File: src/rtl/riscv_test_monitor_pkg.sv
// Shared types and constants for the RISC-V test-end monitor (package riscv_test_pkg).
// The optional instret counter is enabled with RISCV_TEST_MONITOR_INSTRET_EN.
package riscv_test_pkg;

    typedef enum logic [2:0] {
        ST_IDLE,
        ST_RUN,
        ST_SETTLE,
        ST_PASS,
        ST_FAIL,
        ST_TOUT
    } mon_state_e;

    localparam int          PASS_CODE       = 1;
    localparam logic [31:0] DEFAULT_END_PC  = 32'h44;
    localparam int          DEFAULT_TIMEOUT = 5000;

    // True while the test program is still executing and counters advance.
    function automatic logic is_active(input mon_state_e s);
        return (s == ST_RUN) || (s == ST_SETTLE);
    endfunction

endpackage

File: src/rtl/riscv_test_monitor_if.sv
// Core-observation and verdict signals of the test monitor, bundled as an interface.
// RISCV_TEST_MONITOR_INSTRET_EN adds the instret_count signal.
interface riscv_test_monitor_if #(
    parameter int XLEN  = 32,
    parameter int CNT_W = 32
);
    logic             start;
    logic             clear;
    logic [XLEN-1:0]  pc;
    logic             pc_valid;
    logic [XLEN-1:0]  gp;
    logic             done;
    logic             passed;
    logic             timed_out;
    logic [XLEN-2:0]  fail_num;
    logic [CNT_W-1:0] cycle_count;
`ifdef RISCV_TEST_MONITOR_INSTRET_EN
    logic [CNT_W-1:0] instret_count;

    modport master (output start, clear, pc, pc_valid, gp,
                    input  done, passed, timed_out, fail_num, cycle_count, instret_count);
    modport slave  (input  start, clear, pc, pc_valid, gp,
                    output done, passed, timed_out, fail_num, cycle_count, instret_count);
`else
    modport master (output start, clear, pc, pc_valid, gp,
                    input  done, passed, timed_out, fail_num, cycle_count);
    modport slave  (input  start, clear, pc, pc_valid, gp,
                    output done, passed, timed_out, fail_num, cycle_count);
`endif
endinterface

File: src/rtl/mon_sat_counter.sv
// Saturating up-counter with synchronous clear (priority) and count enable.
module mon_sat_counter #(
    parameter int W = 32
) (
    input  logic         clk,
    input  logic         rst,
    input  logic         i_clear,
    input  logic         i_en,
    output logic [W-1:0] o_count
);

    logic [W-1:0] r_count;

    always_ff @(posedge clk or posedge rst) begin
        if (rst) begin
            r_count <= '0;
        end else if (i_clear) begin
            r_count <= '0;
        end else if (i_en && (r_count != '1)) begin
            r_count <= r_count + W'(1);
        end
    end

    assign o_count = r_count;

endmodule

File: src/rtl/riscv_test_monitor.sv
// Watches the core PC for the test-end loop, waits SETTLE hits, then latches pass/fail/timeout from gp.
// Define RISCV_TEST_MONITOR_INSTRET_EN to add instret_count (valid PCs seen while running).
module riscv_test_monitor
    import riscv_test_pkg::*;
#(
    parameter int              XLEN    = 32,
    parameter logic [XLEN-1:0] END_PC  = XLEN'(DEFAULT_END_PC),
    parameter int              SETTLE  = 4,
    parameter int              TIMEOUT = DEFAULT_TIMEOUT,
    parameter int              CNT_W   = 32
) (
    input logic                 clk,
    input logic                 rst,
    riscv_test_monitor_if.slave mon
);

    mon_state_e       r_state, w_state_next;
    logic [7:0]       r_settle, w_settle_next;
    logic [XLEN-2:0]  r_fail_num, w_fail_num_next;
    logic             r_done, r_passed, r_timed_out;
    logic [CNT_W-1:0] w_cycle_count;
    logic             w_pc_hit, w_at_limit, w_sample, w_cnt_clear, w_cnt_en;

    assign w_pc_hit   = mon.pc_valid && (mon.pc == END_PC);
    assign w_at_limit = (w_cycle_count == CNT_W'(TIMEOUT - 1));

    always_comb begin
        // NOTE: every signal driven here gets a default first, so no path can infer a latch.
        w_state_next    = r_state;
        w_settle_next   = r_settle;
        w_fail_num_next = r_fail_num;
        w_sample        = 1'b0;

        case (r_state)
            ST_IDLE: begin
                if (mon.start) begin
                    w_state_next  = ST_RUN;
                    w_settle_next = '0;
                end
            end
            ST_RUN: begin
                if (w_pc_hit) begin
                    if (SETTLE == 1) begin
                        w_sample = 1'b1;
                    end else begin
                        w_state_next  = ST_SETTLE;
                        w_settle_next = 8'd1;
                    end
                end
            end
            ST_SETTLE: begin
                // Bubbles (pc_valid low) neither advance nor break the settle run.
                if (w_pc_hit) begin
                    if (r_settle == 8'(SETTLE - 1)) begin
                        w_sample = 1'b1;
                    end else begin
                        w_settle_next = r_settle + 8'd1;
                    end
                end else if (mon.pc_valid) begin
                    w_state_next  = ST_RUN;
                    w_settle_next = '0;
                end
            end
            default: ;
        endcase

        // A verdict sampled in the limit cycle beats the timeout.
        if (w_sample) begin
            w_settle_next = '0;
            if (mon.gp == XLEN'(PASS_CODE)) begin
                w_state_next    = ST_PASS;
                w_fail_num_next = '0;
            end else begin
                w_state_next    = ST_FAIL;
                w_fail_num_next = mon.gp[XLEN-1:1];
            end
        end else if (is_active(r_state) && w_at_limit) begin
            w_state_next  = ST_TOUT;
            w_settle_next = '0;
        end

        if (mon.clear) begin
            w_state_next    = ST_IDLE;
            w_settle_next   = '0;
            w_fail_num_next = '0;
        end
    end

    // NOTE: state registers use non-blocking assignments so every flop samples pre-edge values.
    always_ff @(posedge clk or posedge rst) begin
        if (rst) begin
            r_state     <= ST_IDLE;
            r_settle    <= '0;
            r_fail_num  <= '0;
            r_done      <= 1'b0;
            r_passed    <= 1'b0;
            r_timed_out <= 1'b0;
        end else begin
            r_state     <= w_state_next;
            r_settle    <= w_settle_next;
            r_fail_num  <= w_fail_num_next;
            r_done      <= (w_state_next == ST_PASS) || (w_state_next == ST_FAIL) ||
                           (w_state_next == ST_TOUT);
            r_passed    <= (w_state_next == ST_PASS);
            r_timed_out <= (w_state_next == ST_TOUT);
        end
    end

    // Counters restart on entry to RUN and freeze on the edge that enters a verdict.
    assign w_cnt_clear = mon.clear || ((r_state == ST_IDLE) && mon.start);
    assign w_cnt_en    = is_active(r_state) && is_active(w_state_next);

    mon_sat_counter #(.W(CNT_W)) u_cycle_cnt (
        .clk     (clk),
        .rst     (rst),
        .i_clear (w_cnt_clear),
        .i_en    (w_cnt_en),
        .o_count (w_cycle_count)
    );

`ifdef RISCV_TEST_MONITOR_INSTRET_EN
    mon_sat_counter #(.W(CNT_W)) u_instret_cnt (
        .clk     (clk),
        .rst     (rst),
        .i_clear (w_cnt_clear),
        .i_en    (w_cnt_en && mon.pc_valid),
        .o_count (mon.instret_count)
    );
`endif

    assign mon.done        = r_done;
    assign mon.passed      = r_passed;
    assign mon.timed_out   = r_timed_out;
    assign mon.fail_num    = r_fail_num;
    assign mon.cycle_count = w_cycle_count;

endmodule

File: src/flat_wrapper.sv
// flat-port wrapper written by rule: the top's interface ports become plain ports
module riscv_test_monitor_flat import riscv_test_pkg::*;
#(
    parameter int              XLEN    = 32,
    parameter logic [XLEN-1:0] END_PC  = XLEN'(DEFAULT_END_PC),
    parameter int              SETTLE  = 4,
    parameter int              TIMEOUT = DEFAULT_TIMEOUT,
    parameter int              CNT_W   = 32
)
  (clk, rst, mon_start, mon_clear, mon_pc, mon_pc_valid, mon_gp, mon_done, mon_passed, mon_timed_out, mon_fail_num, mon_cycle_count);
  riscv_test_monitor_if #(.XLEN(XLEN), .CNT_W(CNT_W)) mon_i ();
  input logic clk;
  input logic rst;
  input wire logic [$bits(mon_i.start)-1:0] mon_start;
  input wire logic [$bits(mon_i.clear)-1:0] mon_clear;
  input wire logic [$bits(mon_i.pc)-1:0] mon_pc;
  input wire logic [$bits(mon_i.pc_valid)-1:0] mon_pc_valid;
  input wire logic [$bits(mon_i.gp)-1:0] mon_gp;
  output wire logic [$bits(mon_i.done)-1:0] mon_done;
  output wire logic [$bits(mon_i.passed)-1:0] mon_passed;
  output wire logic [$bits(mon_i.timed_out)-1:0] mon_timed_out;
  output wire logic [$bits(mon_i.fail_num)-1:0] mon_fail_num;
  output wire logic [$bits(mon_i.cycle_count)-1:0] mon_cycle_count;
  assign mon_i.start = mon_start;
  assign mon_i.clear = mon_clear;
  assign mon_i.pc = mon_pc;
  assign mon_i.pc_valid = mon_pc_valid;
  assign mon_i.gp = mon_gp;
  assign mon_done = mon_i.done;
  assign mon_passed = mon_i.passed;
  assign mon_timed_out = mon_i.timed_out;
  assign mon_fail_num = mon_i.fail_num;
  assign mon_cycle_count = mon_i.cycle_count;
  riscv_test_monitor #(.XLEN(XLEN), .END_PC(END_PC), .SETTLE(SETTLE), .TIMEOUT(TIMEOUT), .CNT_W(CNT_W)) u_core (.clk(clk), .rst(rst), .mon(mon_i));
endmodule
File: config.mk
export PLATFORM = asap7
export DESIGN_NAME = riscv_test_monitor_flat
export DESIGN_NICKNAME = d
export VERILOG_FILES = /design/src/rtl/riscv_test_monitor_pkg.sv /design/src/rtl/riscv_test_monitor_if.sv /design/src/rtl/mon_sat_counter.sv /design/src/rtl/riscv_test_monitor.sv /design/src/flat_wrapper.sv
export SDC_FILE = /design/constraint.sdc
export NUM_CORES = 1
export LEC_CHECK = 0
export ABC_AREA = 1
export ABC_CLOCK_PERIOD_IN_PS = 470
export BUFFER_PORTS_ARGS = -buffer_cell BUFx2_ASAP7_75t_R
export CORE_MARGIN = 1
export CORE_UTILIZATION = 56
export CORNER = TC
export CTS_BUF_LIST = BUFx4_ASAP7_75t_R BUFx8_ASAP7_75t_R BUFx16f_ASAP7_75t_R
export DETAILED_ROUTE_END_ITERATION = 10
export PLACE_DENSITY = 0.79
export SETUP_SLACK_MARGIN = 15.0
export SYNTH_ARGS = -nofsm -noshare
export SYNTH_HDL_FRONTEND = slang
export SYNTH_SLANG_ARGS = --single-unit
File: constraint.sdc
# times in ps, capacitances in fF
create_clock -name clk -period 470 [get_ports clk]
set_clock_uncertainty 15 [all_clocks]
set_input_delay 47 -clock clk [delete_from_list [all_inputs] [get_ports clk]]
set_output_delay 47 -clock clk [all_outputs]
set_load 3 [all_outputs]
File: asap7_excerpts/config.mk
# From asap7/config.mk (excerpt)
# The design's config.mk overrides what is set with ?=.
export DONT_USE_CELLS          = *x1p*_ASAP7* *xp*_ASAP7*
export DONT_USE_CELLS          += SDF* ICG*
export MIN_ROUTING_LAYER       ?= M2
export MIN_CLK_ROUTING_LAYER   ?= M4
export MAX_ROUTING_LAYER       ?= M7
File: asap7_excerpts/tech.lef
# From asap7/lef/asap7_tech_1x_201209.lef (excerpt)
LAYER M2
  TYPE ROUTING ;
  DIRECTION HORIZONTAL ;
  WIDTH 0.018 ;
  PITCH 0.045 0.036 ;
END M2
LAYER M3
  TYPE ROUTING ;
  DIRECTION VERTICAL ;
  PITCH 0.036 ;
  WIDTH 0.018 ;
END M3
LAYER M4
  TYPE ROUTING ;
  DIRECTION HORIZONTAL ;
  PITCH 0.048 ;
  WIDTH 0.024 ;
END M4
LAYER M5
  TYPE ROUTING ;
  DIRECTION VERTICAL ;
  PITCH 0.048 ;
  WIDTH 0.024 ;
END M5
LAYER M6
  TYPE ROUTING ;
  DIRECTION HORIZONTAL ;
  PITCH 0.064 ;
  WIDTH 0.032 ;
END M6
LAYER M7
  TYPE ROUTING ;
  DIRECTION VERTICAL ;
  PITCH 0.064 ;
  WIDTH 0.032 ;
  TYPE ROUTING ;
  DIRECTION VERTICAL ;
END M7
# From asap7/lef/asap7sc7p5t_28_R_1x_220121a.lef (excerpt)
SITE asap7sc7p5t
  CLASS CORE ;
  SIZE 0.054 BY 0.270 ;
END asap7sc7p5t
File: asap7_excerpts/setRC.tcl
# From asap7/setRC.tcl (excerpt)
# Resistance in kohm and capacitance in fF, per um of wire. Final timing uses extracted values instead.
set_layer_rc -layer M2 -resistance 4.62311E-02 -capacitance 1.84542E-01
set_layer_rc -layer M3 -resistance 3.63251E-02 -capacitance 1.53955E-01
set_layer_rc -layer M4 -resistance 2.03083E-02 -capacitance 1.89434E-01
set_layer_rc -layer M5 -resistance 1.93005E-02 -capacitance 1.71593E-01
set_layer_rc -layer M6 -resistance 1.18619E-02 -capacitance 1.76146E-01
set_layer_rc -layer M7 -resistance 1.25311E-02 -capacitance 1.47030E-01
set_wire_rc -signal -resistance 3.23151E-02 -capacitance 1.73323E-01
set_wire_rc -clock -resistance 5.13971E-02 -capacitance 1.44549E-01
File: asap7_excerpts/cells.lib
/* An excerpt, not the whole library; the values are those that the flow read. It holds, for a
   selection of cell families, the type with the most instances after synthesis of the first run. It
   also covers part of the worst setup path after layout of the first run. Delay tables are given
   for some arcs of that path. Further tables are examples, with their first few index points only.
   All files have the units and conditions of the first. Other cells, attributes and tables are
   omitted. */
/* asap7/lib/NLDM/asap7sc7p5t_AO_RVT_TT_nldm_211120.lib.gz */
library (asap7sc7p5t_AO_RVT_TT_nldm_211120) {
  delay_model : table_lookup;
  capacitive_load_unit (1,ff);
  leakage_power_unit : "1pW";
  time_unit : "1ps";
  voltage_unit : "1V";
  nom_temperature : 25;
  nom_voltage : 0.7;
  operating_conditions (PVT_0P7V_25C) {
    process : 1;
    temperature : 25;
    voltage : 0.7;
  }
  lu_table_template (delay_template_7x7_x1) {
    variable_1 : input_net_transition;
    variable_2 : total_output_net_capacitance;
  }
  cell (AO21x1_ASAP7_75t_R) {
    area : 0.08748;
    pin (Y) {
      direction : output;
      function : "(A1 * A2) + (B)";
      timing () {
        related_pin : "A1";
        timing_sense : positive_unate;
        timing_type : combinational;
        cell_fall (delay_template_7x7_x1) {
          index_1 ("5, 10, 20, 40, 80, 160, 320");
          index_2 ("0.72, 1.44, 2.88, 5.76, 11.52, 23.04, 46.08");
          values ( \
            "19.7031, 22.7409, 27.9998, 37.6705, 56.4655, 93.8288, 168.438", \
            "21.1685, 24.2102, 29.479, 39.152, 57.9507, 95.3155, 169.927", \
            "24.4273, 27.4572, 32.7291, 42.4191, 61.2048, 98.5724, 173.187", \
            "29.9196, 33.0527, 38.3962, 48.1216, 66.9248, 104.294, 178.916", \
            "37.4254, 40.6912, 46.1233, 55.9614, 74.99, 112.415, 187.007", \
            "47.9508, 51.4268, 57.055, 66.9553, 86.0345, 123.617, 198.318", \
            "62.997, 66.9094, 72.9047, 83.1086, 101.932, 139.464, 214.216" \
          );
        }
      }
    }
    pin (A1) {
      direction : input;
      capacitance : 0.556025;
      rise_capacitance : 0.556025;
      fall_capacitance : 0.547479;
    }
    pin (A2) {
      direction : input;
      capacitance : 0.57002;
      rise_capacitance : 0.57002;
      fall_capacitance : 0.56961;
    }
    pin (B) {
      direction : input;
      capacitance : 0.570737;
      rise_capacitance : 0.56451;
      fall_capacitance : 0.570737;
    }
  }
}
/* asap7/lib/NLDM/asap7sc7p5t_INVBUF_RVT_TT_nldm_220122.lib.gz */
library (asap7sc7p5t_INVBUF_RVT_TT_nldm_211120) {
  cell (INVx1_ASAP7_75t_R) {
    area : 0.04374;
    leakage_power () {
      value : 51.1588;
    }
    pin (Y) {
      direction : output;
      function : "!A";
    }
    pin (A) {
      direction : input;
      capacitance : 0.619928;
      rise_capacitance : 0.619928;
      fall_capacitance : 0.619647;
    }
  }
}
/* asap7/lib/NLDM/asap7sc7p5t_SEQ_RVT_TT_nldm_220123.lib */
library (asap7sc7p5t_SEQ_RVT_TT_nldm_220123) {
  power_lut_template (passive_power_template_7x1) {
    variable_1 : input_transition_time;
  }
  cell (DFFASRHQNx1_ASAP7_75t_R) {
    area : 0.37908;
    leakage_power () {
      value : 288.555;
    }
    pin (QN) {
      direction : output;
      function : "IQN";
    }
    pin (CLK) {
      direction : input;
      capacitance : 0.462899;
      rise_capacitance : 0.462899;
      fall_capacitance : 0.461096;
      internal_power () {
        when : "(!D * !RESETN * !SETN * !QN)";
        rise_power (passive_power_template_7x1) {
          index_1 ("5, 10, 20");
          values ( \
            "0.267014, 0.264108, 0.259228" \
          );
        }
      }
    }
    pin (D) {
      direction : input;
      capacitance : 0.561679;
      rise_capacitance : 0.561679;
      fall_capacitance : 0.558755;
    }
    pin (RESETN) {
      direction : input;
      capacitance : 0.73979;
      rise_capacitance : 0.73979;
      fall_capacitance : 0.737324;
    }
    pin (SETN) {
      direction : input;
      capacitance : 1.07945;
      rise_capacitance : 1.07724;
      fall_capacitance : 1.07945;
    }
    ff (IQN,IQNN) {
      clear : "!SETN";
      clocked_on : "CLK";
      next_state : "!D";
      preset : "!RESETN";
    }
  }
}
/* asap7/lib/NLDM/asap7sc7p5t_SIMPLE_RVT_TT_nldm_211120.lib.gz */
library (asap7sc7p5t_SIMPLE_RVT_TT_nldm_211120) {
  lu_table_template (delay_template_7x7_x1) {
    variable_1 : input_net_transition;
    variable_2 : total_output_net_capacitance;
  }
  cell (NOR2x1_ASAP7_75t_R) {
    area : 0.08748;
    leakage_power () {
      value : 82.0628;
    }
    pin (Y) {
      direction : output;
      function : "(!A * !B)";
      timing () {
        related_pin : "B";
        timing_sense : negative_unate;
        timing_type : combinational;
        cell_fall (delay_template_7x7_x1) {
          index_1 ("5, 10, 20, 40, 80, 160, 320");
          index_2 ("0.72, 1.44, 2.88, 5.76, 11.52, 23.04, 46.08");
          values ( \
            "7.43746, 9.9339, 14.7059, 24.0768, 42.7838, 80.1094, 154.764", \
            "9.06089, 11.5417, 16.4448, 25.7787, 44.5342, 81.8424, 156.466", \
            "11.6821, 14.8341, 19.867, 29.299, 48.0189, 85.2409, 159.968", \
            "15.2783, 19.5744, 26.2043, 36.3938, 55.0684, 92.5107, 166.811", \
            "20.1884, 25.9605, 35.1044, 48.7026, 69.7167, 107.044, 181.205", \
            "26.9752, 34.8514, 47.2917, 66.0905, 94.0984, 135.964, 210.14", \
            "36.3657, 47.0843, 63.6853, 89.4632, 127.108, 184.665, 268.804" \
          );
        }
      }
    }
    pin (A) {
      direction : input;
      capacitance : 1.00136;
      rise_capacitance : 0.963743;
      fall_capacitance : 1.00136;
    }
    pin (B) {
      direction : input;
      capacitance : 1.01718;
      rise_capacitance : 1.01718;
      fall_capacitance : 1.01471;
    }
  }
}
# Word-level counts from Yosys, hierarchy flattened
# Cells that the tools add are included.
[word_totals]
regBits = 77
in_bits = 69
output_inout_bits = 66
word_cells = 66
[classes]
add_sub_neg = 2
eq_ne = 16
n_mux = 26
n_reduce_logical = 15
[ops]
columns = ["op", "count"]
rows = [
  ["2-to-1 mux 31 bit", 3],
  ["2-to-1 mux 32 bit", 2],
  ["2-to-1 mux 8 bit", 8],
  ["adder 32 x 1 -> 32 bit (second input constant)", 1],
  ["equality test 32 x 1 -> 1 bit (second input constant)", 1],
  ["equality test 32 x 13 -> 1 bit (second input constant)", 1],
  ["equality test 32 x 7 -> 1 bit (second input constant)", 1],
  ["!= test 32 bit (second input constant)", 1],
  ["2-to-1 mux 3 bit", 8],
  ["case mux 8 bit (3 select lines)", 1],
  ["!= test 5 x 3 -> 1 bit (second input constant)", 2],
  ["equality test 3 x 2 -> 1 bit (second input constant)", 3],
  ["case mux 3 bit (3 select lines)", 1],
  ["adder 8 x 1 -> 8 bit (second input constant)", 1],
  ["equality test 8 x 2 -> 1 bit (second input constant)", 1],
  ["equality test 3 x 1 -> 1 bit (second input constant)", 2],
  ["equality test 3 bit (second input constant)", 2],
  ["!= test 6 x 4 -> 1 bit (second input constant)", 1],
  ["!= test 6 bit (second input constant)", 1],
  ["nonzero test 6 bit", 1],
  ["logical AND 1 bit", 5],
  ["logical OR 1 bit", 5],
  ["AND reduction 5 bit", 1],
  ["nonzero test 2 bit", 2],
  ["2 further kinds", 4],
]

# Longest topological paths before layout
# Gate-level depths: netlist of the first run.
[depth]
depth_word = 13
mapped_depth = 15
mapped_depth_nobuf = 14

# Cells and area by module
# A second synthesis of the first run with hierarchy kept.
[hier_totals]
cells_unflattened = 644
area_unflattened_um2 = 83.383
[by_module_without_submodules]
columns = ["module", "instances", "cells_per_inst", "area_each_um2", "seq_area_each_um2"]
rows = [
  ["riscv_test_monitor", 1, 344, 44.498, 17.059],
  ["mon_sat_counter", 1, 300, 38.885, 12.131],
]

# Worst setup path before layout of the first run
# OpenSTA, ideal clock, no wires.
[synth_timing]
path_kind = "register to register"
start = "register u_core.u_cycle_cnt.r_count[0] (netlist: u_core.u_cycle_cnt.o_count[0])"
end = "register u_core.u_cycle_cnt.r_count[15] (netlist: u_core.u_cycle_cnt.o_count[15])"
setup_ps = 28.3
arrival_time_ps = 371.3
required_ps = 426.7
path_slack_ps = 55.4
stages_incl_launch_ff = 14
n_path_buf = 1
cell_sequence = "DFFASRHQNx1 NOR2x1 NAND2x1 NOR2x2 NAND3x1 NOR3x2 NAND3x2 NOR2x1 INVx1 NAND2x1 NOR3x2 BUFx4f NAND2x1 OAI21x1"
[synth_between]
elab_chain_cells = 10
word_cells_on_any_way = 15
classes_between = "add/sub (1); eq/ne (4); mux (5); reduce/logical (5)"
[synth_rtl]
columns = ["element", "line", "text"]
rows = [
  ["start, declared", "mon_sat_counter.sv:12", "logic [W-1:0] r_count;"],
  ["start signal, assigned", "mon_sat_counter.sv:20", "r_count <= r_count + W'(1);"],
  ["equality test 32 x 13 -> 1 bit", "riscv_test_monitor.sv:25", "assign w_at_limit = (w_cycle_count == CNT_W'(TIMEOUT - 1));"],
  ["logical AND 1 bit", "riscv_test_monitor.sv:77", "end else if (is_active(r_state) && w_at_limit) begin"],
  ["2-to-1 mux 3 bit", "riscv_test_monitor.sv:77", ""],
  ["2-to-1 mux 3 bit", "riscv_test_monitor.sv:68", "if (w_sample) begin"],
  ["2-to-1 mux 3 bit", "riscv_test_monitor.sv:82", "if (mon.clear) begin"],
  ["equality test 3 x 1 -> 1 bit / equality test 3 x 2 -> 1 bit (equally long branches)", "riscv_test_monitor_pkg.sv:20", "return (s == ST_RUN) || (s == ST_SETTLE);"],
  ["logical OR 1 bit", "riscv_test_monitor_pkg.sv:20", ""],
  ["logical AND 1 bit", "riscv_test_monitor.sv:111", "assign w_cnt_en = is_active(r_state) && is_active(w_state_next);"],
  ["logical AND 1 bit", "mon_sat_counter.sv:19", "end else if (i_en && (r_count != '1)) begin"],
  ["nonzero test 2 bit (no line)", "n/a", ""],
]
# Parallel ways exist; a longest one is shown, timed or not. The select of a mux whose other input is x is not followed.
# A chain may end at the register's enable or synchronous reset.

# Final worst setup path of the first run
[layout_timing]
start = "register u_core.r_state[2]"
end = "register u_core.r_settle[2]"
[layout_between]
elab_chain_cells = 6
word_cells_on_any_way = 16
classes_between = "eq/ne (6); mux (5); reduce/logical (5)"
[layout_rtl]
columns = ["element", "line", "text"]
rows = [
  ["start, declared", "riscv_test_monitor.sv:17", "mon_state_e r_state, w_state_next;"],
  ["start signal, assigned", "riscv_test_monitor.sv:99", "r_state <= w_state_next;"],
  ["branches (longest 6 deep; another with case mux 8 bit (3 select lines))", "n/a", ""],
  ["end signal, assigned", "riscv_test_monitor.sv:100", "r_settle <= w_settle_next;"],
  ["end, declared", "riscv_test_monitor.sv:18", "logic [7:0] r_settle, w_settle_next;"],
]
# Several ways; the timed one is not identified.

# Use of the excerpt's cells after synthesis of the first run
[synth_cell_usage]
columns = ["cell_type", "count", "area_um2"]
rows = [
  ["INVx1", 95, 4.155],
  ["NOR2x1", 83, 7.261],
  ["DFFASRHQNx1", 77, 29.189],
  ["AO21x1", 7, 0.612],
  ["types not in the excerpt (29)", 337, 36.727],
  ["all cells", 599, 77.945],
]

# Cell delays on the worst setup path of the routed design of the first run
# Extracted parasitics: loads include the wires, and delays are computed at the effective capacitance, not at the whole load.
[layout_path_start]
path_kind = "register to register"
launch_clk_at_ps = 63.3
[layout_path_arcs]
columns = ["cell_type", "arc", "edges", "wire_delay_in_ps", "input_slew_ps", "fanout", "output_load_fF", "cell_delay_ps"]
rows = [
  ["DFFASRHQNx1", "CLK -> QN", "rise -> fall", 0.0, 23.1, 4, 5.59, 85.6],
  ["NAND3x1", "B -> Y", "fall -> rise", 0.4, 57.0, 4, 4.08, 44.3],
  ["NAND2x1", "B -> Y", "rise -> fall", 0.3, 54.3, 2, 2.12, 21.8],
  ["NAND3x1", "C -> Y", "fall -> rise", 0.2, 26.7, 4, 3.95, 35.4],
  ["INVx1", "A -> Y", "rise -> fall", 0.4, 48.7, 2, 1.76, 20.7],
  ["AO21x1", "A1 -> Y", "fall -> fall", 0.2, 23.7, 3, 3.38, 35.3],
  ["AOI21x1", "B -> Y", "fall -> rise", 0.4, 28.6, 1, 1.16, 18.8],
  ["NOR2x1", "B -> Y", "rise -> fall", 0.1, 21.4, 8, 7.13, 33.9],
  ["INVx2", "A -> Y", "fall -> rise", 0.6, 56.2, 6, 5.27, 30.1],
  ["NOR2x1", "A -> Y", "rise -> fall", 0.4, 37.3, 2, 1.83, 22.8],
  ["INVx1", "A -> Y", "fall -> rise", 0.1, 24.1, 3, 2.55, 21.1],
  ["AND3x1", "B -> Y", "rise -> rise", 0.2, 28.0, 1, 0.76, 28.1],
]
[layout_capture]
arrival_time_ps = 464.4
required_ps = 502.7
path_slack_ps = 38.3

==> results.ini, run 1 <==
[run_status]
status=completed

[placed_design]
place_area_um2=92.5
post-place-cells=881
routabilityCongestion=0.565
portBuffers=134
hpwl_um=1210

[global_route]
grt_use_total_pct=10.4
grt_max_degree=44
grt_pass1_vias=5636
gr-total-overflow=0
grt_pass1_wl_um=2620

[layout]
drive_gt1_share_pct=38.7
nets=911
diodes=0
fin_cells=933
final_cell_area_um2=96.8
syn2layout_area_growth_pct=24.2

[synthesis]
synth_seq_cells=77
yosysWarnings=1
synth_flop_cell=DFFASRHQNx1
post-synth-top-area-fraction_pct=37.4
seq_area_frac_synth_pct=37.4
syn-cell-area_um2=77.9
yosys.area.top_type=DFFASRHQNx1
synth_common_cells=95 x INVx1, 83 x NOR2x1, 77 x DFFASRHQNx1, 77 x NAND2x1, 68 x OA21x2
synth.area.top_cells=DFFASRHQNx1 37%, NOR2x1 9.3%, OA21x2 8.9%
avgSynthCellArea_um2=0.130
synth-async-reset-ratio_pct=100
synthCells=599
ys_types=33
synth_most_common_cell=INVx1

[pwr]
power_density_mw_per_mm2=3060
ir_drop_v=0.00220
power_leakage_uw=0.0776
total_power_uw=296

[worst_setup_path]
ff2ff_path_depth=11
r2r_slack_ps=38
critical_path.startpoint_type=flop
cp_slowest_cell=DFFASRHQNx1
crit_cells=11
worstSetupPathType=flop to flop
crit_path_end_kind=flop
path_buf_inv=3
path_cells=NAND3x1, NAND2x1, NAND3x1, INVx1, AO21x1, AOI21x1, NOR2x1, INVx2, NOR2x1, INVx1, AND3x1
critPathTopFamily=simple AND/OR/NAND/NOR gates
cp.arrival_ps=464
worstPathRequired_ps=503
path_max_fanout=8
cp_slowest_stage_delay_ps=86

[clock_tree]
cts_max_level=3
path_clk_slew_ps=25
cts_root_buffer=BUFx4
clk_latency_ps=65
cts_tree=built
numCtsBuffers=9
cts_num_sinks=77
clk_path_buf_depth=2

[drt]
vias=5846
dr.pass1.iters=4
ant_nets=0
totalWireLength_um=1590
vias_per_cell=6.27
drc=0
drt_iter0_markers=150
routedWlPerCell_um=1.71

[die]
io_pins=135
die_h_um=13.8
die-area_um2=190
die_x_um=13.8
fp.coreArea_um2=136
rows=43
start_util_pct=57.3

[timing]
slew_headroom_pct=50.6
finalSetupTns_ps=0
slew_viol_final=0
setup_viol=0
fmax_mhz=2320
worst_pin_slew_ps=158
finalCritPeriodShare_pct=91.9
rsz0062_at_grt=no
hold_viol=0
fin_crit_ps=432

[run]
cap_violations=0

[min_path]
whs_path_depth=3
hold_path_class=input pin to flop

==> metrics by stage <==
step | hold slack [ps] | setup slack (ps) | utilization [%]
floorplan | 42.7 | 55.4 | -
global placement | 45.8 | 32.2 | 68.0
detailed placement | 47.5 | 21.2 | 68.0
CTS | 3.56 | 19.4 | 70.8
global route | 1.00 | 22.9 | 71.1
finish | 5.09 | 38.3 | 71.1
==> timing repair <==
item / in CTS / in global routing
setup buffers: 0 / 2
endpoints found under the setup margin: 0 / 33
hold endpoints to repair: 39 / 0
hold buffers: 33 / 0
resized for setup: 0 / 2
==> power breakdown <==
group | internal, µW | switching, µW | total [µW]
registers | 108 | 2.26 | 110
logic | 26.9 | 49.3 | 76.3
clock network | 40.0 | 69.6 | 110
total | 175 | 121 | 296
==> flip-flops by register name (all words and copies together), names as in the netlist <==
name and cells:
u_core.mon.done 1, u_core.u_cycle_cnt.o_count 32, u_core.r_settle 8, u_core.mon.timed_out 1, u_core.r_state 3, u_core.mon.passed 1, u_core.mon.fail_num 31
==> worst reg2reg max path, stage delays in order (launching register included) <==
cell,delay (ps)
DFFASRHQNx1,86
NAND3x1,45
NAND2x1,22
NAND3x1,36
INVx1,21
AO21x1,35
AOI21x1,19
NOR2x1,34
INVx2,31
NOR2x1,23
INVx1,21
AND3x1,28
==> cell families (layout without fill, tap and decap cells) <==
logic type             Yosys count  count (layout)  synth area share [%]
AO/OA/AOI/OAI                  135             135                  18.8
XOR/XNOR                        23              23                  4.73
buffers and inverters          125             296                  8.45
flip-flops                      77              77                  37.4
other                            1              77                0.0561
AND/OR/NAND/NOR                238             239                  30.5
==> layout by cell type (no fill, tap or decap), drive strengths merged, types with 15 or more instances in the layout <==
| cell | synthesis | layout |
|---|---|---|
| BUF | 23 | 187 |
| OAI21 | 41 | 41 |
| INV | 102 | 109 |
| AOI21 | 16 | 16 |
| DFFASRHQN | 77 | 77 |
| NOR2 | 85 | 85 |
| XOR2 | 23 | 23 |
| TIEHI | 1 | 77 |
| AND3 | 15 | 15 |
| AND2 | 19 | 19 |
| OA21 | 68 | 68 |
| NAND2 | 82 | 83 |
==> layer usage <==
metal | GRT usage, % | wire length (µm) | vias up
M1 | - | - | 2281
M2 | 23.4 | 592 | 3149
M3 | 20.8 | 779 | 347
M4 | 2.92 | 145 | 69
M5 | 3.80 | 73 | 0
M6 | 0 | 0 | 0
M7 | 0 | 0 | -
==> cell type report <==
class                      instances  area [µm²]
inverter                         102        4.59
multi-input combinational        397        42.4
clock inverter                     7       0.496
tap                               86        2.51
clock buffer                       9       0.919
tie                               77        3.37
fill                             746        39.3
sequential                        77        29.2
timing repair buffer             178        13.3
==> worst paths after layout <==
path,startpoint,endpoint
max in group asynchronous,rst,u_core.r_settle[6]
worst max register to register,u_core.r_state[2],u_core.r_settle[2]
worst min-delay path,mon_gp[19],u_core.mon.fail_num[18]
worst min register to register,u_core.u_cycle_cnt.o_count[23],u_core.u_cycle_cnt.o_count[23]
min in group asynchronous,rst,u_core.u_cycle_cnt.o_count[27]
worst max-delay path,u_core.r_state[2],u_core.r_settle[2]
(Power assumes the default switching activity.)
==> run 2, diff against run 1 <==
--- a/config.mk
+++ b/config.mk
@@ -13,8 +13,10 @@
 export CORNER = TC
 export CTS_BUF_LIST = BUFx4_ASAP7_75t_R BUFx8_ASAP7_75t_R BUFx16f_ASAP7_75t_R
 export DETAILED_ROUTE_END_ITERATION = 10
-export PLACE_DENSITY = 0.79
+export PLACE_DENSITY = 0.91
+export RECOVER_POWER = 25
 export SETUP_SLACK_MARGIN = 15.0
+export SLEW_MARGIN = 20
 export SYNTH_ARGS = -nofsm -noshare
 export SYNTH_HDL_FRONTEND = slang
 export SYNTH_SLANG_ARGS = --single-unit
==> results.ini, run 2 (same netlist as run 1, synthesis figures left out) <==
[run_status]
status=finished with violations
violations=slew limit

[run]
cap_violations=0  ; unchanged

[pwr]
comb_power_share_pct=25.2  ; -0.6 points
p_sw_share_pct=40.3  ; -0.58 points
power_switching_uw=124  ; +2.1%
p_int_uw=183  ; +4.6%
ir_drop_v=0.00159  ; -28%
power_leakage_uw=0.0781  ; +0.74%
power_density_mw_per_mm2=3160  ; +3.4%
pwr-share-seq_pct=35.9  ; -1.3 points
power_frac_clock_pct=38.9  ; +1.9 points

[timing]
finalSetupTns_ps=0  ; unchanged
finalCritPeriodShare_pct=92.7  ; +0.85 points
fmax_mhz=2300  ; -0.92%
rsz0062_at_grt=no
slew_viol_final=40  ; +40
hold_viol=0  ; unchanged
setup_viol=0  ; unchanged
slew_headroom_pct=-9.30  ; -60 points
worst_pin_slew_ps=350  ; +192 ps
fin_crit_ps=436  ; +3.99 ps

[die]
die_x_um=13.8  ; unchanged
die-area_um2=190  ; unchanged
rows=43  ; unchanged
io_pins=135  ; unchanged
start_util_pct=57.3  ; unchanged
die_h_um=13.8  ; unchanged
fp.coreArea_um2=136  ; unchanged

[min_path]
hold_path_class=input pin to flop

[placed_design]
routabilityCongestion=0.579  ; +2.5%
place_area_um2=92.7  ; +0.22%
portBuffers=134  ; unchanged
hpwl_um=1240  ; +2.9%

[drt]
totalWireLength_um=1640  ; +2.9%
dr.pass1.iters=2  ; -2
drc=0  ; unchanged
vias=6050  ; +3.5%
vias_per_cell=6.48  ; +3.5%
drt_iter0_markers=128  ; -15%
ant_nets=0  ; unchanged
routedWlPerCell_um=1.75  ; +2.9%

[layout]
drive_gt1_share_pct=38.6  ; -0.12 points
multi_input_area_um2=42.3  ; -0.34%
largest_reg_flops=32  ; unchanged
diodes=0  ; unchanged
final_cell_mix=167 x BUFx2, 95 x INVx1, 83 x NOR2x1
seq_area_um2=29.2  ; unchanged
final_common_cell=BUFx2
nets=911  ; unchanged
final_cell_area_um2=97.0  ; +0.20%
syn2layout_area_growth_pct=24.4
fill_cells=655  ; -12%

[worst_setup_path]
worstPathRequired_ps=503  ; about the same
cp_slowest_stage_delay_ps=80  ; -5 ps
path_buf_inv=3  ; unchanged
cp.arrival_ps=469  ; +4 ps
path_max_fanout=8  ; unchanged
critical_path.startpoint_type=flop
crit_path_end_kind=flop
path_cells=NAND3x1, NAND2x1, NAND3x1, INVx1, AO21x1, AOI21x1, NOR2x1, INVx2, NOR2x1, INVx1, AND3x1
critPathTopFamily=simple AND/OR/NAND/NOR gates
worstSetupPathType=flop to flop
cp_slowest_cell=DFFASRHQNx1

[clock_tree]
cts_max_level=3  ; unchanged
clk_path_buf_depth=2  ; unchanged
cts_tree=built
cts_num_sinks=77  ; unchanged
cts_root_buffer=BUFx4
path_clk_slew_ps=26  ; about the same
clk_latency_ps=65  ; about the same
numCtsBuffers=9  ; unchanged

[global_route]
grt_pass1_wl_um=2670  ; +1.9%
grt_use_m3_pct=21.7  ; +0.96 points
gr-total-overflow=0  ; unchanged
grt_pass1_vias=5766  ; +2.3%
grt_max_degree=40  ; -9.1%
grt_util_m2_pct=23.3  ; -0.14 points
m4_usage_pct=2.44  ; -0.48 points
grt_use_total_pct=10.6  ; +0.23 points
top_usage_layer=M2

[run 2: cell count changes in the layout (fill, tap and decap cells not counted), sizes merged]
| cell | previous run | this run |
|---|---|---|
| INV | 109 | 107 |
| BUF | 187 | 190 |
| NAND2 | 83 | 82 |
[run 2: final timing paths]
kind / cells past startpoint / startpoint / to / slack (ps)
worst max register to register: 11 / u_core.r_state[1] / u_core.r_settle[7] / 34
worst min register to register: 1 / u_core.u_cycle_cnt.o_count[23] / u_core.u_cycle_cnt.o_count[23] / 47
worst min-delay path: 3 / mon_gp[9] / u_core.mon.fail_num[8] / 5
max in group asynchronous: 3 / rst / u_core.mon.fail_num[16] / 198
min in group asynchronous: 2 / rst / u_core.u_cycle_cnt.o_count[26] / 53
worst max-delay path: 11 / u_core.r_state[1] / u_core.r_settle[7] / 34
[run 2: routing by layer]
metal | part of all wire [%] | routed length (µm) | vias to the layer above
M7 | 0 | 0 | -
M6 | 0 | 0 | 0
M5 | 5.1 | 83 | 0
M4 | 9.8 | 160 | 81
M3 | 50 | 814 | 436
M2 | 35 | 579 | 3251
M1 | - | - | 2282
[run 2: cell type report]
cell class                      instances  share of cell area, %
Clock inverter                          5                  0.451
Tie cell                               77                   3.47
Timing Repair Buffer                  179                   13.9
Inverter                              102                   4.72
Sequential cell                        77                   30.1
Tap cell                               86                   2.59
Multi-Input combinational cell        396                   43.6
Clock buffer                           11                   1.16
[run 2: power by group through the flow]
stage | sequential, µW | clock [µW] | combinational [µW]
floorplan | 114 | 0 | 51.8
global placement | 114 | 0 | 70.4
detailed placement | 114 | 0 | 71.5
CTS | 111 | 121 | 76.2
global route | 110 | 126 | 81.0
finish | 110 | 119 | 77.1
[run 2: stage by stage]
step | std cells | worst slack, ps | total power, µW | hold slack (ps) | util (%)
floorplan | 675 | 55.4 | 166 | 42.7 | -
global placement | 882 | 37.5 | 184 | 45.5 | 68.1
detailed placement | 882 | 25.5 | 186 | 47.9 | 68.1
CTS | 930 | 22.8 | 307 | 2.75 | 71.0
global route | 933 | 16.5 | 317 | 1.00 | 71.3
finish | 933 | 34.3 | 307 | 4.98 | 71.3
[run 2: worst reg2reg max path: cells and delay by family, from the launching register on]
| kind | cells | stage delay, ps |
|---|---|---|
| buf+inv | 3 | 75 |
| flops | 1 | 80 |
| simple gates | 6 | 194 |
| compound gates | 2 | 54 |
[run 2: what timing repair did]
item,CTS,global route
endpoints found under the setup margin,0,19
gates resized for setup,0,1
setup buffers,0,3
hold endpoints to repair,33,0
hold buffers,32,0
==> run 3, diff against run 2 <==
--- a/config.mk
+++ b/config.mk
@@ -11,7 +11,6 @@
 export CORE_MARGIN = 1
 export CORE_UTILIZATION = 56
 export CORNER = TC
-export CTS_BUF_LIST = BUFx4_ASAP7_75t_R BUFx8_ASAP7_75t_R BUFx16f_ASAP7_75t_R
 export DETAILED_ROUTE_END_ITERATION = 10
 export PLACE_DENSITY = 0.91
 export RECOVER_POWER = 25
==> results.ini, run 3 (same netlist as run 1, synthesis figures left out) <==
[timing]
setup_slack_ps=35.0  ; +0.668 ps
slew_headroom_pct=-6.68  ; +2.6 points
fin_crit_ps=435  ; -0.668 ps
hold_viol=0  ; unchanged
finalSetupTns_ps=0  ; unchanged
rsz0062_at_grt=no
fin_hold_ws_ps=5.13  ; +0.150 ps
slew_viol_final=40  ; unchanged
fmax_mhz=2300  ; +0.15%
finalCritPeriodShare_pct=92.6  ; -0.14 points
setup_viol=0  ; unchanged
worst_pin_slew_ps=341  ; -8.41 ps

[pwr]
ir_drop_v=0.00160  ; +0.90%
power_leakage_uw=0.0783  ; +0.20%
power_density_mw_per_mm2=3200  ; +1.3%

[die]
die-area_um2=190  ; unchanged
rows=43  ; unchanged
start_util_pct=57.3  ; unchanged
die_h_um=13.8  ; unchanged
fp.coreArea_um2=136  ; unchanged
die_x_um=13.8  ; unchanged
io_pins=135  ; unchanged

[global_route]
grt_use_total_pct=10.6  ; +0.033 points
grt_pass1_wl_um=2680  ; +0.22%
gr-total-overflow=0  ; unchanged
grt_max_degree=40  ; unchanged
grt_pass1_vias=5769  ; +0.052%

[clock_tree]
path_clk_slew_ps=26  ; about the same
cts_tree=built
cts_max_level=3  ; unchanged
cts_root_buffer=BUFx4
clk_latency_ps=65  ; about the same
clk_path_buf_depth=2  ; unchanged
numCtsBuffers=9  ; unchanged
cts_num_sinks=77  ; unchanged

[placed_design]
place_ws_ps=25.5  ; unchanged
routabilityCongestion=0.579  ; unchanged
hpwl_um=1240  ; unchanged
portBuffers=134  ; unchanged

[layout]
post-route-util_pct=71.3  ; about the same
diodes=0  ; unchanged
drive_gt1_share_pct=38.6  ; unchanged
final_common_cell=BUFx2
syn2layout_area_growth_pct=24.5  ; about the same
final_cell_mix=169 x BUFx2, 95 x INVx1, 83 x NOR2x1
largest_reg_flops=32  ; unchanged
nets=911  ; unchanged

[worst_setup_path]
critPathTopFamily=simple AND/OR/NAND/NOR gates
cp.arrival_ps=467  ; about the same
crit_path_end_kind=flop
critical_path.startpoint_type=flop
cp_slowest_stage_delay_ps=80  ; about the same
path_cells=NAND3x1, NAND2x1, NAND3x1, INVx1, AO21x1, AOI21x1, NOR2x1, INVx2, NOR2x1, INVx1, AND3x1
path_max_fanout=8  ; unchanged
path_buf_inv=3  ; unchanged
worstSetupPathType=flop to flop
cp_slowest_cell=DFFASRHQNx1
worstPathRequired_ps=502  ; about the same

[drt]
dr.pass1.iters=3  ; +1
vias=5982  ; -1.1%
routedWlPerCell_um=1.75  ; -0.31%
drt_iter0_markers=107  ; -16%
totalWireLength_um=1630  ; -0.31%
vias_per_cell=6.41  ; -1.1%
drc=0  ; unchanged
ant_nets=0  ; unchanged

[run]
cap_violations=0  ; unchanged

[min_path]
hold_path_class=input pin to flop

[run_status]
violations=slew limit
status=finished with violations

-- run 3: per-layer routing --
| layer | share of wire, % | vias to the layer above | routed length [µm] | track usage (%) |
|---|---|---|---|---|
| M1 | - | 2281 | - | - |
| M2 | 35 | 3197 | 569 | 23.3 |
| M3 | 49 | 421 | 807 | 21.8 |
| M4 | 10 | 83 | 169 | 2.44 |
| M5 | 5.2 | 0 | 85 | 4.58 |
| M6 | 0 | 0 | 0 | 0 |
| M7 | 0 | - | 0 | 0 |
-- run 3: what timing repair did --
action	4_1_cts	5_1_grt
resized for setup	0	1
setup endpoints to repair	0	19
endpoints found under the hold margin	33	0
setup buffers	0	3
hold buffers	32	0
-- run 3: worst register-to-register path: stages, from the launching register on --
cell and delay, ps:
DFFASRHQNx1 80, NAND3x1 46, NAND2x1 24, NAND3x1 37, INVx1 23, AO21x1 35, AOI21x1 18, NOR2x1 35
INVx2 32, NOR2x1 24, INVx1 21, AND3x1 28
-- run 3: final timing paths --
kind / endpoint / slack [ps] / start / depth (start not counted)
hold reg to reg: u_core.u_cycle_cnt.o_count[23] / 47 / u_core.u_cycle_cnt.o_count[23] / 1
hold / removal: u_core.mon.fail_num[8] / 5 / mon_gp[9] / 3
setup / recovery: u_core.r_settle[7] / 35 / u_core.r_state[1] / 11
max in group asynchronous: u_core.mon.fail_num[20] / 202 / rst / 3
setup reg to reg: u_core.r_settle[7] / 35 / u_core.r_state[1] / 11
min in group asynchronous: u_core.u_cycle_cnt.o_count[25] / 54 / rst / 2
-- run 3: cell type report --
class	instances	area, µm²
Fill cell	652	39.0
Tap cell	86	2.51
Tie cell	77	3.37
Timing Repair Buffer	179	13.5
Sequential cell	77	29.2
Inverter	102	4.58
Clock inverter	4	0.379
Clock buffer	12	1.27
Multi-Input combinational cell	396	42.3
-- run 3: stage by stage --
step	area, µm²	cells	power, µW
3_5_place_dp	92.7	882	186
5_1_grt	97.1	933	322
6_report	97.1	933	311
4_1_cts	96.7	930	313
2_1_floorplan	81.3	675	166
3_3_place_gp	92.7	882	184
-- run 3: report_power, final --
part	leakage, µW	switching, µW	internal (µW)
Sequential	0.0108	2.20	108
Combinational	0.0655	49.2	27.7
Clock	0.00198	71.6	52.2
Total	0.0783	123	188
